### config.mk
export PLATFORM = asap7
export DESIGN_NAME = hazard_scoreboard_unit_flat
export DESIGN_NICKNAME = d
export VERILOG_FILES = /design/src/rtl/hazard_scoreboard_unit_pkg.sv /design/src/rtl/hazard_scoreboard_unit_if.sv /design/src/rtl/hazard_scoreboard_unit_reg_scoreboard.sv /design/src/rtl/hazard_scoreboard_unit.sv /design/src/flat_wrapper.sv
export SDC_FILE = /design/constraint.sdc
export NUM_CORES = 1
export LEC_CHECK = 0
export ABC_CLOCK_PERIOD_IN_PS = 1575
export BUFFER_PORTS_ARGS = -buffer_cell BUFx3_ASAP7_75t_R
export CAP_MARGIN = 20
export CORE_MARGIN = 2.5
export CORE_UTILIZATION = 64
export CORNER = TC
export DETAILED_ROUTE_END_ITERATION = 16
export PLACE_DENSITY = 0.89
export SLEW_MARGIN = 25
export SYNTH_ARGS = -nofsm -noshare
export SYNTH_HDL_FRONTEND = slang
export SYNTH_HIERARCHICAL = 1
export SYNTH_MINIMUM_KEEP_SIZE = 0
export SYNTH_SLANG_ARGS = --single-unit
### constraint.sdc
# times in ps, capacitances in fF
create_clock -name i_clk -period 1575 [get_ports i_clk]
set_input_delay 393.75 -clock i_clk [delete_from_list [all_inputs] [get_ports i_clk]]
set_output_delay 393.75 -clock i_clk [all_outputs]
set_load 1 [all_outputs]
### src/rtl/hazard_scoreboard_unit_pkg.sv
// Shared definitions for the hazard scoreboard unit.
//   NUM_REGS       : architectural register count of the core
//   REG_AW         : register address width
//   hazard_cause_t : which hazard class is stalling ID (debug / coverage)
package hazard_scoreboard_unit_pkg;

    localparam int NUM_REGS = 32;
    localparam int REG_AW   = $clog2(NUM_REGS);

    // Priority when several apply at once: RAW, then WAW, then CAP.
    typedef enum logic [1:0] {
        HZ_NONE = 2'd0,
        HZ_RAW  = 2'd1,
        HZ_WAW  = 2'd2,
        HZ_CAP  = 2'd3
    } hazard_cause_t;

endpackage

### src/rtl/hazard_scoreboard_unit_if.sv
// Pipeline <-> hazard unit bundle.
//   master : pipeline side. It drives the ID/EX/WB fields and receives the
//            stall/flush controls, scoreboard state and debug cause.
//   slave  : hazard unit side.
interface hazard_scoreboard_unit_if
    import hazard_scoreboard_unit_pkg::*;
#(
    parameter int NUM_REGS        = hazard_scoreboard_unit_pkg::NUM_REGS,
    parameter int MAX_OUTSTANDING = 4
);
    localparam int AW = $clog2(NUM_REGS);
    localparam int CW = $clog2(MAX_OUTSTANDING + 1);

    // ID stage
    logic          i_id_valid;
    logic [AW-1:0] i_id_rs1_addr;
    logic          i_id_rs1_used;
    logic [AW-1:0] i_id_rs2_addr;
    logic          i_id_rs2_used;
    logic [AW-1:0] i_id_rd_addr;
    logic          i_id_regfile_we;
    logic          i_id_long_lat;
    // EX stage
    logic [AW-1:0] i_ex_rd_addr;
    logic          i_ex_regfile_we;
    logic          i_ex_long_lat;
    logic          i_ex_valid;
    logic          i_ex_take_branch;
    // long-latency writeback
    logic          i_wb_valid;
    logic [AW-1:0] i_wb_rd_addr;
    // controls and state
    logic                o_stall_ifid;
    logic                o_flush_ifid;
    logic                o_flush_idex;
    logic [NUM_REGS-1:0] o_pending;
    logic [CW-1:0]       o_outstanding;
    hazard_cause_t       hz_cause;

    modport master (
        output i_id_valid, i_id_rs1_addr, i_id_rs1_used, i_id_rs2_addr,
               i_id_rs2_used, i_id_rd_addr, i_id_regfile_we, i_id_long_lat,
               i_ex_rd_addr, i_ex_regfile_we, i_ex_long_lat, i_ex_valid,
               i_ex_take_branch, i_wb_valid, i_wb_rd_addr,
        input  o_stall_ifid, o_flush_ifid, o_flush_idex, o_pending,
               o_outstanding, hz_cause
    );

    modport slave (
        input  i_id_valid, i_id_rs1_addr, i_id_rs1_used, i_id_rs2_addr,
               i_id_rs2_used, i_id_rd_addr, i_id_regfile_we, i_id_long_lat,
               i_ex_rd_addr, i_ex_regfile_we, i_ex_long_lat, i_ex_valid,
               i_ex_take_branch, i_wb_valid, i_wb_rd_addr,
        output o_stall_ifid, o_flush_ifid, o_flush_idex, o_pending,
               o_outstanding, hz_cause
    );

endinterface

### src/rtl/hazard_scoreboard_unit_reg_scoreboard.sv
// Pending-write scoreboard: one bit per register plus a count of in-flight
// long-latency writes.
//   clk, rst : clock, synchronous active-high reset
//   ex_set   : a long-latency write to ex_rd leaves EX this cycle
//   wb_clr   : a writeback retires the pending write to wb_rd
//   pending  : per-register pending bits (bit 0 is always 0)
//   count    : number of pending writes, saturating at 0..MAX_OUTSTANDING
module reg_scoreboard
    import hazard_scoreboard_unit_pkg::*;
#(
    parameter int NUM_REGS        = hazard_scoreboard_unit_pkg::NUM_REGS,
    parameter int MAX_OUTSTANDING = 4,
    localparam int AW = $clog2(NUM_REGS),
    localparam int CW = $clog2(MAX_OUTSTANDING + 1)
) (
    input  logic                clk,
    input  logic                rst,
    input  logic                ex_set,
    input  logic [AW-1:0]       ex_rd,
    input  logic                wb_clr,
    input  logic [AW-1:0]       wb_rd,
    output logic [NUM_REGS-1:0] pending,
    output logic [CW-1:0]       count
);

    localparam logic [CW-1:0] CNT_MAX = CW'(MAX_OUTSTANDING);

    logic [NUM_REGS-1:0] pending_nxt;

    // The clear is applied first, so when both target the same register the
    // set lands last and the bit stays 1.
    always_comb begin
        pending_nxt = pending;
        if (wb_clr) pending_nxt[wb_rd] = 1'b0;
        if (ex_set) pending_nxt[ex_rd] = 1'b1;
        pending_nxt[0] = 1'b0;
    end

    always_ff @(posedge clk) begin
        if (rst) begin
            pending <= '0;
            count   <= '0;
        end else begin
            pending <= pending_nxt;
            // When a set and a clear happen together, the count is unchanged.
            if (ex_set && !wb_clr && count != CNT_MAX)
                count <= count + 1'b1;
            else if (wb_clr && !ex_set && count != '0)
                count <= count - 1'b1;
        end
    end

endmodule

### src/rtl/hazard_scoreboard_unit.sv
// Hazard detection for the pipelined core.
//   i_clk, i_rst : clock, synchronous active-high reset
//   hs (slave)   : ID/EX/WB inputs. Outputs are the stall/flush controls,
//                  the scoreboard bits, the outstanding count and the debug
//                  hazard cause.
// ID stalls on RAW/WAW against the scoreboard or against a long-latency
// write in EX, and when the outstanding queue would overflow. A taken
// branch holds both flushes for FLUSH_CYCLES cycles. All outputs are
// combinational and are forced to 0 while i_rst is high.
module hazard_scoreboard_unit
    import hazard_scoreboard_unit_pkg::*;
#(
    parameter int NUM_REGS        = hazard_scoreboard_unit_pkg::NUM_REGS,
    parameter int MAX_OUTSTANDING = 4,
    parameter int FLUSH_CYCLES    = 1
) (
    input  logic                      i_clk,
    input  logic                      i_rst,
    hazard_scoreboard_unit_if.slave   hs
);

    localparam int AW = $clog2(NUM_REGS);
    localparam int CW = $clog2(MAX_OUTSTANDING + 1);
    localparam int FW = $clog2(FLUSH_CYCLES + 1);

    localparam logic [CW:0]         CAP_LVL = (CW + 1)'(MAX_OUTSTANDING);
    localparam logic [FW-1:0]       FL_LOAD = FW'(FLUSH_CYCLES - 1);
    localparam logic [NUM_REGS-1:0] ONE     = {{(NUM_REGS - 1){1'b0}}, 1'b1};

    logic [NUM_REGS-1:0] pending, pend_eff, wb_oh;
    logic [CW-1:0]       count;
    logic [CW:0]         count_lvl;
    logic [FW-1:0]       fl_cnt;
    logic                ex_set, wb_clr;
    logic                raw1, raw2, raw, waw, cap, any_hazard, flush_active;
    hazard_cause_t       cause;

    assign ex_set = hs.i_ex_valid & hs.i_ex_long_lat & hs.i_ex_regfile_we &
                    (hs.i_ex_rd_addr != '0);
    // Writebacks to registers that are not pending are dropped entirely.
    assign wb_clr = hs.i_wb_valid & (hs.i_wb_rd_addr != '0) &
                    pending[hs.i_wb_rd_addr];

    reg_scoreboard #(
        .NUM_REGS        (NUM_REGS),
        .MAX_OUTSTANDING (MAX_OUTSTANDING)
    ) u_sb (
        .clk     (i_clk),
        .rst     (i_rst),
        .ex_set  (ex_set),
        .ex_rd   (hs.i_ex_rd_addr),
        .wb_clr  (wb_clr),
        .wb_rd   (hs.i_wb_rd_addr),
        .pending (pending),
        .count   (count)
    );

    // The regfile is write-first, so a same-cycle writeback already
    // satisfies a reader and does not need to stall it.
    assign wb_oh    = wb_clr ? (ONE << hs.i_wb_rd_addr) : '0;
    assign pend_eff = pending & ~wb_oh;

    assign raw1 = hs.i_id_valid & hs.i_id_rs1_used & (hs.i_id_rs1_addr != '0) &
                  (pend_eff[hs.i_id_rs1_addr] |
                   (ex_set & (hs.i_ex_rd_addr == hs.i_id_rs1_addr)));
    assign raw2 = hs.i_id_valid & hs.i_id_rs2_used & (hs.i_id_rs2_addr != '0) &
                  (pend_eff[hs.i_id_rs2_addr] |
                   (ex_set & (hs.i_ex_rd_addr == hs.i_id_rs2_addr)));
    assign raw  = raw1 | raw2;
    assign waw  = hs.i_id_valid & hs.i_id_regfile_we & (hs.i_id_rd_addr != '0) &
                  (pend_eff[hs.i_id_rd_addr] |
                   (ex_set & (hs.i_ex_rd_addr == hs.i_id_rd_addr)));

    // An entry about to be claimed by EX counts against capacity.
    assign count_lvl = {1'b0, count} + {{CW{1'b0}}, ex_set};
    assign cap       = hs.i_id_valid & hs.i_id_long_lat & (count_lvl >= CAP_LVL);

    assign any_hazard = raw | waw | cap;

    // The flush window covers the branch cycle plus FLUSH_CYCLES-1 more.
    // A new branch reloads the counter, which extends the window.
    always_ff @(posedge i_clk) begin
        if (i_rst)                    fl_cnt <= '0;
        else if (hs.i_ex_take_branch) fl_cnt <= FL_LOAD;
        else if (fl_cnt != '0)        fl_cnt <= fl_cnt - 1'b1;
    end

    assign flush_active = hs.i_ex_take_branch | (fl_cnt != '0);

    always_comb begin
        cause = HZ_NONE;
        if (raw)      cause = HZ_RAW;
        else if (waw) cause = HZ_WAW;
        else if (cap) cause = HZ_CAP;
    end

    // Flush dominates stall: the stalled younger instruction is discarded.
    assign hs.o_flush_ifid  = ~i_rst & flush_active;
    assign hs.o_flush_idex  = ~i_rst & (flush_active | any_hazard);
    assign hs.o_stall_ifid  = ~i_rst & any_hazard & ~flush_active;
    assign hs.o_pending     = i_rst ? '0 : pending;
    assign hs.o_outstanding = i_rst ? '0 : count;
    assign hs.hz_cause      = i_rst ? HZ_NONE : cause;

    // A writeback to a register that is not pending points to an upstream
    // bookkeeping bug. It is dropped in hardware and flagged in simulation.
    always @(posedge i_clk) begin
        if (!i_rst && hs.i_wb_valid && hs.i_wb_rd_addr != '0)
            assert (pending[hs.i_wb_rd_addr])
            else $warning("writeback to non-pending register x%0d", hs.i_wb_rd_addr);
    end

endmodule

### src/flat_wrapper.sv
// flat-port wrapper written by rule: the top's interface ports become plain ports
module hazard_scoreboard_unit_flat import hazard_scoreboard_unit_pkg::*;
#(
    parameter int NUM_REGS        = hazard_scoreboard_unit_pkg::NUM_REGS,
    parameter int MAX_OUTSTANDING = 4,
    parameter int FLUSH_CYCLES    = 1
)
  (i_clk, i_rst, hs_i_id_valid, hs_i_id_rs1_addr, hs_i_id_rs1_used, hs_i_id_rs2_addr, hs_i_id_rs2_used, hs_i_id_rd_addr, hs_i_id_regfile_we, hs_i_id_long_lat, hs_i_ex_rd_addr, hs_i_ex_regfile_we, hs_i_ex_long_lat, hs_i_ex_valid, hs_i_ex_take_branch, hs_i_wb_valid, hs_i_wb_rd_addr, hs_o_stall_ifid, hs_o_flush_ifid, hs_o_flush_idex, hs_o_pending, hs_o_outstanding, hs_hz_cause);
  hazard_scoreboard_unit_if #(.NUM_REGS(NUM_REGS), .MAX_OUTSTANDING(MAX_OUTSTANDING)) hs_i ();
  input  logic i_clk;
  input  logic i_rst;
  input wire logic [$bits(hs_i.i_id_valid)-1:0] hs_i_id_valid;
  input wire logic [$bits(hs_i.i_id_rs1_addr)-1:0] hs_i_id_rs1_addr;
  input wire logic [$bits(hs_i.i_id_rs1_used)-1:0] hs_i_id_rs1_used;
  input wire logic [$bits(hs_i.i_id_rs2_addr)-1:0] hs_i_id_rs2_addr;
  input wire logic [$bits(hs_i.i_id_rs2_used)-1:0] hs_i_id_rs2_used;
  input wire logic [$bits(hs_i.i_id_rd_addr)-1:0] hs_i_id_rd_addr;
  input wire logic [$bits(hs_i.i_id_regfile_we)-1:0] hs_i_id_regfile_we;
  input wire logic [$bits(hs_i.i_id_long_lat)-1:0] hs_i_id_long_lat;
  input wire logic [$bits(hs_i.i_ex_rd_addr)-1:0] hs_i_ex_rd_addr;
  input wire logic [$bits(hs_i.i_ex_regfile_we)-1:0] hs_i_ex_regfile_we;
  input wire logic [$bits(hs_i.i_ex_long_lat)-1:0] hs_i_ex_long_lat;
  input wire logic [$bits(hs_i.i_ex_valid)-1:0] hs_i_ex_valid;
  input wire logic [$bits(hs_i.i_ex_take_branch)-1:0] hs_i_ex_take_branch;
  input wire logic [$bits(hs_i.i_wb_valid)-1:0] hs_i_wb_valid;
  input wire logic [$bits(hs_i.i_wb_rd_addr)-1:0] hs_i_wb_rd_addr;
  output wire logic [$bits(hs_i.o_stall_ifid)-1:0] hs_o_stall_ifid;
  output wire logic [$bits(hs_i.o_flush_ifid)-1:0] hs_o_flush_ifid;
  output wire logic [$bits(hs_i.o_flush_idex)-1:0] hs_o_flush_idex;
  output wire logic [$bits(hs_i.o_pending)-1:0] hs_o_pending;
  output wire logic [$bits(hs_i.o_outstanding)-1:0] hs_o_outstanding;
  output wire logic [$bits(hs_i.hz_cause)-1:0] hs_hz_cause;
  assign hs_i.i_id_valid = hs_i_id_valid;
  assign hs_i.i_id_rs1_addr = hs_i_id_rs1_addr;
  assign hs_i.i_id_rs1_used = hs_i_id_rs1_used;
  assign hs_i.i_id_rs2_addr = hs_i_id_rs2_addr;
  assign hs_i.i_id_rs2_used = hs_i_id_rs2_used;
  assign hs_i.i_id_rd_addr = hs_i_id_rd_addr;
  assign hs_i.i_id_regfile_we = hs_i_id_regfile_we;
  assign hs_i.i_id_long_lat = hs_i_id_long_lat;
  assign hs_i.i_ex_rd_addr = hs_i_ex_rd_addr;
  assign hs_i.i_ex_regfile_we = hs_i_ex_regfile_we;
  assign hs_i.i_ex_long_lat = hs_i_ex_long_lat;
  assign hs_i.i_ex_valid = hs_i_ex_valid;
  assign hs_i.i_ex_take_branch = hs_i_ex_take_branch;
  assign hs_i.i_wb_valid = hs_i_wb_valid;
  assign hs_i.i_wb_rd_addr = hs_i_wb_rd_addr;
  assign hs_o_stall_ifid = hs_i.o_stall_ifid;
  assign hs_o_flush_ifid = hs_i.o_flush_ifid;
  assign hs_o_flush_idex = hs_i.o_flush_idex;
  assign hs_o_pending = hs_i.o_pending;
  assign hs_o_outstanding = hs_i.o_outstanding;
  assign hs_hz_cause = hs_i.hz_cause;
  hazard_scoreboard_unit #(.NUM_REGS(NUM_REGS), .MAX_OUTSTANDING(MAX_OUTSTANDING), .FLUSH_CYCLES(FLUSH_CYCLES)) u_core (.i_clk(i_clk), .i_rst(i_rst), .hs(hs_i));
endmodule
Yosys cells after proc, flatten, opt, wreduce, memory -nomap -nowiden --
Cells that the tools add are included.
Operators by class: $add $sub $neg 4, $lt $le $gt $ge 8, equal/unequal tests 4, shift operators 1, muxes and demuxes 23, bitwise logic cells 39, reduce and logical (&&, ||, !) cells 16
Operators with widths (number):
- 32-bit two-way mux | 4
- 32-bit AND | 2
- 32-bit inverter | 2
- 32-bit OR | 1
- 1-bit by 5-bit << shifter with 32-bit output (first input constant) | 1
- 5-bit by 6-bit less-than comparator with 1-bit output (second input constant) | 5
- 5-bit nonzero test | 5
- 1-bit AND | 23
- 1-bit binary-select mux with 5-bit select | 4
- 5-bit == test | 3
- 1-bit demux with 5-bit select | 2
- 5-bit by 1-bit >= comparator with 1-bit output (second input constant) | 2
- 3-bit two-way mux | 3
- 2-bit two-way mux | 4
- 1-bit OR | 8
- 1-bit logical AND | 6
- 1-bit two-way mux | 6
- 3-bit by 1-bit adder with 4-bit output | 1
- 4-bit by 3-bit >= comparator with 1-bit output (second input constant) | 1
- 3-bit by 1-bit adder with 3-bit output (second input constant) | 1
- 3-bit != test (second input constant) | 1
- 1-bit inverter | 3
- 3-bit nonzero test | 1
- 3-bit OR reduction | 1
- 4 further kinds | 5
Storage, ports and cells: register bits after elaboration 36, input bits 37, output and inout bits 40

Depth between registers and ports, before layout --
Gate-level depths: netlist (run 1).
word-level depth 15, gate-level depth with buffers 13

Modules after synthesis --
Netlist (run 1), hierarchy kept.
Modules (own cells, without submodules):
- hazard_scoreboard_unit | times used 1, cells each 446, area an instance 44.717 um^2, seq. area each 0.292 um^2
- reg_scoreboard | times used 1, cells each 195, area an instance 23.255 um^2, seq. area each 9.914 um^2

Worst setup path before layout (run 1) --
OpenSTA, ideal clock, no wires.
kind input-to-output, start point input hs_i_wb_rd_addr[3], end point output hs_o_flush_idex, data arrival time 757.5 ps, setup slack 423.7 ps, stages 13, path through BUFx6f -> NOR2x1 -> NAND2x2 -> OAI21x1 -> OR2x2 -> BUFx6f -> OR4x1 -> OA211x2 -> AO33x2 -> OA221x2 -> OR3x1 -> AO22x2 -> OA31x2
Between the ends: word-level cells in the longest chain between the ends 15, elaborated cells between the ends (all ways) 26
Ends and longest elaborated chain:
- start, declared | line flat_wrapper.sv:26 | input wire logic [$bits(hs_i.i_wb_rd_addr)-1:0] hs_i_wb_rd_addr;
- 1-bit binary-select mux with 5-bit select / 5-bit nonzero test (equally long branches) | line hazard_scoreboard_unit.sv:42, hazard_scoreboard_unit.sv:41
- 1-bit two-way mux (implied by the code) / 1-bit AND (equally long branches) | line hazard_scoreboard_unit.sv:42, hazard_scoreboard_unit.sv:41
- 1-bit AND | line hazard_scoreboard_unit.sv:41 | assign wb_clr = hs.i_wb_valid & (hs.i_wb_rd_addr != '0) &
- 32-bit two-way mux (*) | line hazard_scoreboard_unit.sv:60 | assign wb_oh = wb_clr ? (ONE << hs.i_wb_rd_addr) : '0;
- 32-bit inverter (*) | line hazard_scoreboard_unit.sv:61 | assign pend_eff = pending & ~wb_oh;
- 32-bit AND (*) | line hazard_scoreboard_unit.sv:61
- 1-bit binary-select mux with 5-bit select (on tied branches) | line hazard_scoreboard_unit.sv:64, hazard_scoreboard_unit.sv:67
- 1-bit two-way mux (on tied branches) | line hazard_scoreboard_unit.sv:64, hazard_scoreboard_unit.sv:67
- 1-bit OR (on tied branches) | line hazard_scoreboard_unit.sv:64, hazard_scoreboard_unit.sv:67
- 1-bit AND (on tied branches) | line hazard_scoreboard_unit.sv:63, hazard_scoreboard_unit.sv:66
- 1-bit OR | line hazard_scoreboard_unit.sv:69 | assign raw = raw1 | raw2;
- 1-bit OR (*) (2 in series) | line hazard_scoreboard_unit.sv:78 | assign any_hazard = raw | waw | cap;
- 1-bit OR (*) | line hazard_scoreboard_unit.sv:99 | assign hs.o_flush_idex = ~i_rst & (flush_active | any_hazard);
- 1-bit AND (*) | line hazard_scoreboard_unit.sv:99
- end, declared | line flat_wrapper.sv:29 | output wire logic [$bits(hs_i.o_flush_idex)-1:0] hs_o_flush_idex;
Every way passes the cells marked *; elsewhere a longest branch is shown, timed or not. The select of a mux whose other input is x is not followed.

Worst setup path after layout (run 1) --
start point input hs_i_wb_rd_addr[1], end point output hs_hz_cause[1]
Between the ends: word-level cells in the longest chain between the ends 13, elaborated cells between the ends (all ways) 25
Ends and longest elaborated chain:
- 1-bit binary-select mux with 5-bit select / 5-bit nonzero test (equally long branches) | line hazard_scoreboard_unit.sv:42, hazard_scoreboard_unit.sv:41
- 1-bit two-way mux (implied by the code) / 1-bit AND (equally long branches) | line hazard_scoreboard_unit.sv:42, hazard_scoreboard_unit.sv:41
- 1-bit AND | line hazard_scoreboard_unit.sv:41
- 32-bit two-way mux (*) | line hazard_scoreboard_unit.sv:60
- 32-bit inverter (*) | line hazard_scoreboard_unit.sv:61
- 32-bit AND (*) | line hazard_scoreboard_unit.sv:61
- 1-bit binary-select mux with 5-bit select (on tied branches) | line hazard_scoreboard_unit.sv:71, hazard_scoreboard_unit.sv:64, hazard_scoreboard_unit.sv:67
- 1-bit two-way mux (on tied branches) | line hazard_scoreboard_unit.sv:71, hazard_scoreboard_unit.sv:64, hazard_scoreboard_unit.sv:67
- 1-bit OR (on tied branches) | line hazard_scoreboard_unit.sv:71, hazard_scoreboard_unit.sv:64, hazard_scoreboard_unit.sv:67
- 1-bit AND (on tied branches) | line hazard_scoreboard_unit.sv:70, hazard_scoreboard_unit.sv:63, hazard_scoreboard_unit.sv:66
- 2-bit two-way mux / 1-bit OR (equally long branches) | line hazard_scoreboard_unit.sv:93, hazard_scoreboard_unit.sv:69
- 2-bit two-way mux (*) | line hazard_scoreboard_unit.sv:92 | if (raw) cause = HZ_RAW;
- 2-bit two-way mux (*) | line hazard_scoreboard_unit.sv:103 | assign hs.hz_cause = i_rst ? HZ_NONE : cause;
- end, declared | line flat_wrapper.sv:32 | output wire logic [$bits(hs_i.hz_cause)-1:0] hs_hz_cause;
Marks and branches as above.

==> results.md, run 1 <==
- Multi-input combinational cell area: 50.7 um2
- # DRC: 0
- Post-CTS Resized: 0
- Number of global-route vias before repair: 5755
- Syn Nets: ~680
- Largest family of logic cells by synthesized area: simple AND/OR/NAND/NOR gates
- Ant diodes: 0
- Vias/cell: slightly below 9
- Register area: around 10 um2
- First-pass GRT wire length: 3.02 mm
- Starting Density: 0.663
- Switching power of the nets: 0.0255 mW
- Commonest non-fill, non-tap cell in the layout: INVx1
- IO Port Bufs: 75
- Sw Ratio: 0.372
- Clock Path Buffers: 2
- Total Die Area: 234 um2
- Xor-xnor portion of the synthesized cell area: 0.0401
- Synthesized-area fraction occupied by and/or/nand/nor cells: 0.393
- Slew Viols, Final: 0
- Critical path arrival: 865 ps
- RSZ-0062 raised after global routing: false
- CTS Buf Count: 5
- Dpl cells: 750
- Most frequent cells in the layout: 81 x INVx1, 78 x AND2x2, 75 x BUFx3
- I/O pins: 77
- Total GRT Usage: 0.0999
- Worst setup path category: input pin to output port
- CP endpoint kind: output port
- Total gr overflow: 0
- Hold buffers post-CTS: 0
- Clock Latency Late Sink: 55 ps
- Worst-Margin Slew: 220 ps
- Core Footprint: approximately 100 um2
- Dominant synthesized flop cell: DFFHQNx1
- Fin Setup TNS: 0 ps
- Max-slew headroom: 0.313
- Fillers: 555
- Post-CTS Setup Bufs: 0
- Post-DP HPWL: 1.61 mm
- Pin count of the biggest net entering global routing: 40
- Routed vias: 6665
- Cell count after synthesis: between 600 and 700
- CTS sink cnt: 35
- GPL Wtd Cong: between 0.6 and 0.7
- Worst-path clk slew: 36 ps
- Initial drt markers: 249
- Reg power frac: 0.387
- Final net count: approximately 720
- Synth-to-layout area growth: 9.35%
- Maximum vdd drop: between 0.3 and 0.4 mV
- Final setup fails: 0
- Ys Warns: 34
- Compound-Gate Fraction of Synth Area: 0.313
- Mapped cell area: slightly below 70 um2
- Worst setup SP type: input pin
- Synth Area per Inst: 0.106 um2
- Synth cell types: 49
- Final WL: between 2 and 2.5 mm
- Worst-path maximum fanout: 24
- Final non-filler cell total: 760
- HP Class: register to register
- Final Hold Viols: 0
- Internal Pwr Total: 0.0431 mW
- Sequential fraction of the synthesis area: 0.150
- DIE WIDTH: 15.3 um
- Post-DRT Antenna Nets: 0
- Share of layout cells above drive strength 1: 0.401
- WP data required: 1181 ps
- DR WL/cell: 2.69 um
- Outcome: finished clean
- H-tree level count: 2
- Die height: roughly 15 um
- Final min period: around 1300 ps
- Synthesized flop and latch total: 35
- Period utilization: 0.799
- Combinational group share of total power: 0.394
- Post-synthesis adder-cell area fraction: 0
- Row count: 37
- Max-cap viol count: 0
- Share of flip-flops with an asynchronous set or reset: 0
- First drt pass iteration count: 4
- Pleak: just under 70 nW
- Maximum clock rate: about 790 MHz
- CTS tree: built
- Clock power share: 0.219
- PwrDens: 923 mW/mm2
- CTS root buffer: BUFx2
- Max Clock Skew: 4.74 ps
==> power groups by stage <==
stage / combinational, mW / clock [mW] / sequential [mW]
2_1_floorplan: 0.0216 / 0 / 0.0277
3_3_place_gp: 0.0258 / 0 / 0.0277
3_5_place_dp: 0.0262 / 0 / 0.0277
4_1_cts: 0.0262 / 0.0150 / 0.0265
5_1_grt: 0.0277 / 0.0158 / 0.0265
6_report: 0.0270 / 0.0151 / 0.0265
==> synthesized netlist by cell type (2+ instances only) <==
cell type / number / share of area
AND2x2: 78 / 0.10
AND3x1: 48 / 0.062
AND4x1: 11 / 0.017
AND4x2: 5 / 0.0086
AND5x1: 5 / 0.0086
AO21x1: 28 / 0.036
AO221x1: 12 / 0.026
AO22x1: 10 / 0.019
AO31x2: 2 / 0.0069
AO32x1: 32 / 0.055
AO33x2: 2 / 0.0043
AOI21x1: 7 / 0.012
AOI22x1: 3 / 0.0064
BUFx2: 30 / 0.032
BUFx3: 5 / 0.0064
BUFx6f: 4 / 0.0086
DFFHQNx1: 35 / 0.15
INVx1: 81 / 0.052
NAND2x1: 62 / 0.080
NOR2x1: 12 / 0.015
OA211x2: 23 / 0.039
OA21x2: 23 / 0.035
OA221x2: 3 / 0.010
OA22x2: 5 / 0.011
OA31x2: 5 / 0.016
OA33x2: 3 / 0.0064
OAI21x1: 8 / 0.014
OR2x2: 14 / 0.018
OR3x1: 26 / 0.033
OR4x1: 22 / 0.033
OR4x2: 2 / 0.0034
OR5x1: 2 / 0.0034
TIELOx1: 2 / 0.0013
XNOR2x2: 15 / 0.035
XOR2x2: 2 / 0.0047
==> routing by layer <==
layer | vias up | wire length (um) | global-route usage
M3 | 796 | 1030 | 0.219
M6 | 0 | 2 | 0
M7 | - | 0 | 0
M4 | 112 | 357 | 0.0363
M5 | 6 | 78 | 0.0237
M1 | 2398 | - | -
M2 | 3353 | 575 | 0.202
==> worst max-delay path, cell delays in order <==
cell and delay (ps):
BUFx3 36, INVx1 45, OA211x2 54, OR4x1 49, AO22x1 56, AO21x1 40, AO22x1 32, AOI21x1 12
AO221x1 31, AO211x2 33, AO21x1 27, AND3x2 31, BUFx3 18
==> cell type report <==
cell class	count	area share
multi-input cells	481	0.682
inverters	83	0.0494
tie cells	2	0.00118
flip-flops and latches	35	0.137
well taps	74	0.0290
clock inverters	2	0.00255
clock buffers	6	0.00647
repair buffers	77	0.0922
==> registers in the layout, summed over array words and instances, names as in the netlist <==
signal	count
u_core/fl_cnt	1
u_core/u_sb/count	3
u_core/u_sb/pending	31
==> final timing paths <==
path	start	endpoint	slack [ps]	cells after the start
min	u_core/u_sb/pending[22]	u_core/u_sb/pending[22]	74	2
max reg2reg	u_core/u_sb/pending[20]	u_core/u_sb/pending[25]	1139	9
min reg2reg	u_core/u_sb/pending[22]	u_core/u_sb/pending[22]	74	2
max	hs_i_wb_rd_addr[1]	hs_hz_cause[1]	316	13
==> through the flow <==
step                area, um2  worst slack [ps]  hold slack [ps]  power, mW  utilization
floorplan                68.0               424             69.4     0.0493            -
global placement         73.4               336             74.2     0.0535        0.716
detailed placement       73.4               326             75.4     0.0539        0.716
CTS                      74.0               325             74.0     0.0678        0.722
global route             74.3               310             77.6     0.0700        0.725
finish                   74.3               316             73.9     0.0686        0.725
==> cells by family after synthesis <==
family                    after synthesis
AOI/OAI and AO/OA                     172
other                                   2
xor gates and xnor gates               17
and+or+nand+nor                       292
buffers and inverters                 123
DFF                                    35
Note: power is estimated with default switching activity, not from simulation.
==> inputs of run 2 (changes only) <==
- ABC_AREA: not set -> 1
- ABC_CLOCK_PERIOD_IN_PS: 1575 -> 1141
- CORE_UTILIZATION: 64 -> 54
- PLACE_DENSITY: 0.89 -> 0.8
- clock period: 1575 -> 1141 ps (I/O delays scaled with it)
==> run 2 against run 1 <==
Synthesized area up 10%. Via count down 4.5%. Global-route usage down 1.5 points. Largest power group unchanged. Cell area up 10%. Total power up 48%. Highest routed layer is now M5. Critical endpoint is now hs_o_flush_idex. Register-to-register slack worse by 410 ps. Count of clock-buffer cells in the layout unchanged. Sequential power up 41%. Largest cell class unchanged.
==> results.md, run 2 <==
- WP data required: 856 ps (-325 ps)
- Dominant synthesized flop cell: DFFHQNx1
- Multi-input combinational cell area: 56.2 um2 (+11%)
- Top cells by area, synth: AOI21x1 22%, NAND2x1 14%, DFFHQNx1 14%
- Clock Latency Late Sink: 57 ps (+2 ps)
- Outcome: finished clean
- Total Die Area: 282 um2 (+20%)
- Register area: 10.2 um2 (unchanged)
- Worst-path maximum fanout: 24 (unchanged)
- Final setup fails: 0 (unchanged)
- Most frequent cells in the layout: 144 x AOI21x1, 117 x NAND2x1, 105 x INVx1
- Most flop-heavy register: u_core/u_sb/pending
- Ys Warns: 34 (unchanged)
- Hold buffers post-CTS: 0 (unchanged)
- Worst-Margin Slew: 222 ps (+2.26 ps)
- Worst-path clk slew: 22 ps (-14 ps)
- Post-DP HPWL: 1.71 mm (+6.8%)
- Count leader, synth: AOI21x1
- Core Footprint: 133 um2 (+30%)
- Vias/cell: 7.36 (-16%)
- Fin Setup TNS: 0 ps (unchanged)
- First-pass GRT wire length: 3.09 mm (+2.2%)
- Final WL: 2.03 mm (-0.83%)
- Critical path arrival: 757 ps (-108 ps)
- First drt pass iteration count: 4 (unchanged)
- Total gr overflow: 0 (unchanged)
- Post-synth top area cell: AOI21x1
- Max-cap viol count: 0 (unchanged)
- IO Port Bufs: 75 (unchanged)
- Max-slew headroom: 0.306 (-0.00706)
- Synth Area per Inst: 0.103 um2 (-3.0%)
- Routed vias: 6363 (-4.5%)
- Cell count after synthesis: 729 (+14%)
- Initial drt markers: 105 (-58%)
- CTS Buf Count: 5 (unchanged)
- Die height: 16.8 um (+9.7%)
- Most frequent cells after synthesis: 144 x AOI21x1, 117 x NAND2x1, 105 x INVx1, 59 x NOR2x1, 49 x OAI21x1
- Maximum vdd drop: 0.700 mV (+94%)
- Starting Density: 0.565 (-0.0986)
- RSZ-0062 raised after global routing: false
- PwrDens: 1240 mW/mm2 (+34%)
- Synth-to-layout area growth: 9.45% (about the same)
- Post-DRT Antenna Nets: 0 (unchanged)
- Number of global-route vias before repair: 6018 (+4.6%)
- Sequential fraction of the synthesis area: 0.136 (-0.0141)
- CTS sink cnt: 35 (unchanged)
- CP endpoint kind: output port
- Final non-filler cell total: 865 (+14%)
- CTS root buffer: BUFx4
- Synthesized flop and latch total: 35 (unchanged)
- Fillers: 744 (+34%)
- Worst setup path category: input pin to output port
- Synth cell types: 39 (-20%)
- Clock Path Buffers: 2 (unchanged)
- Syn Nets: 766 (+13%)
- Period utilization: 0.914
- Commonest non-fill, non-tap cell in the layout: AOI21x1
- Post-CTS Resized: 0 (unchanged)
- Mapped cell area: 75.0 um2 (+10%)
- Share of layout cells above drive strength 1: 0.214 (-0.187)
- Dpl cells: 857 (+14%)
- HP Class: register to register
- Final min period: 1042 ps
- Worst setup SP type: input pin
- GPL Wtd Cong: 0.612 (-4.2%)
- Share of flip-flops with an asynchronous set or reset: 0 (unchanged)
- Top-area cell type share of the netlist area: 0.224 (+0.0738)
- Maximum clock rate: 959 MHz
- I/O pins: 77 (unchanged)
- Final net count: 817 (+13%)
- Final Hold Viols: 0 (unchanged)
- H-tree level count: 2 (unchanged)
- Pleak: 72.1 nW (+5.2%)
- Pin count of the biggest net entering global routing: 47 (+18%)
- Regs by FF count: u_core/u_sb/pending: 31 flops, u_core/u_sb/count: 3 flops, u_core/fl_cnt: 1 flops
- Total GRT Usage: 0.0846 (-0.0153)
- DIE WIDTH: 16.8 um (+9.7%)
- Ant diodes: 0 (unchanged)
- DR WL/cell: 2.35 um (-13%)
- Max Clock Skew: 4.31 ps (-0.434 ps)
- # DRC: 0 (unchanged)
- Row count: 42 (+14%)
- CTS tree: built
- Slew Viols, Final: 0 (unchanged)
- Post-CTS Setup Bufs: 0 (unchanged)
- Largest register FFs: 31 (unchanged)
## run 2: critical path, cell delays in order
cell     delay (ps)
BUFx3            46
INVx5            37
NAND2x1          23
AOI21x1          14
OAI21x1          23
AOI21x1          24
OAI21x1          19
AOI21x1          41
BUFx6f           42
AOI21x1          28
OAI21x1          18
AOI21x1          17
NAND2x1          12
NAND2x1          17
AOI21x1          14
AOI21x1          17
OAI21x1          22
NAND3x1          28
BUFx3            22
## run 2: power breakdown
part / internal, mW / switching, mW / total (mW)
clock: 0.0125 / 0.0135 / 0.0260
combinational: 0.0136 / 0.0248 / 0.0384
sequential: 0.0366 / 0.000680 / 0.0373
total: 0.0627 / 0.0390 / 0.102
## run 2: metrics by stage
| step | worst slack (ps) | instance area (um2) | power, mW | utilization | hold WS (ps) |
|---|---|---|---|---|---|
| 2_1_floorplan | 245 | 75.0 | 0.0700 | - | 64.3 |
| 3_3_place_gp | 118 | 81.2 | 0.0764 | 0.611 | 65.3 |
| 3_5_place_dp | 106 | 81.2 | 0.0769 | 0.611 | 66.0 |
| 4_1_cts | 107 | 82.1 | 0.102 | 0.618 | 65.9 |
| 5_1_grt | 81.0 | 82.1 | 0.105 | 0.618 | 67.5 |
| 6_report | 98.5 | 82.1 | 0.102 | 0.618 | 66.6 |
## run 2: per-layer routing
| layer | global-route usage | share of wire | wire, um | up-vias |
|---|---|---|---|---|
| M1 | - | - | - | 2449 |
| M2 | 0.168 | 0.32 | 645 | 3371 |
| M3 | 0.187 | 0.52 | 1050 | 464 |
| M4 | 0.0247 | 0.12 | 235 | 79 |
| M5 | 0.0269 | 0.047 | 96 | 0 |
| M6 | 0 | 0 | 0 | 0 |
| M7 | 0 | 0 | 0 | - |
## run 2: layout make-up
class / count / share of cell area
clock buffers: 6 / 0.00870
clock inverters: 2 / 0.00213
inverters: 117 / 0.0655
multi-input cells: 541 / 0.685
flip-flops and latches: 35 / 0.124
well taps: 84 / 0.0298
tie cells: 2 / 0.00107
repair buffers: 78 / 0.0838
## run 2: cell families after synthesis
| group | Yosys count | synth area share |
|---|---|---|
| simple gates | 281 | 0.348 |
| compound gates | 243 | 0.365 |
| buf+inv | 151 | 0.114 |
| flops | 35 | 0.136 |
| xor+xnor | 17 | 0.0363 |
| other cells | 2 | 0.00117 |
## run 2: path summary, 6_finish.rpt
path / depth (start not counted) / startpoint / end / slack [ps]
worst max-delay path: 19 / hs_i_wb_rd_addr[0] / hs_o_flush_idex / 99
worst min-delay path: 2 / u_core/u_sb/pending[27] / u_core/u_sb/pending[27] / 67
worst max register to register: 14 / u_core/u_sb/pending[16] / u_core/u_sb/count[1] / 733
worst min register to register: 2 / u_core/u_sb/pending[27] / u_core/u_sb/pending[27] / 67
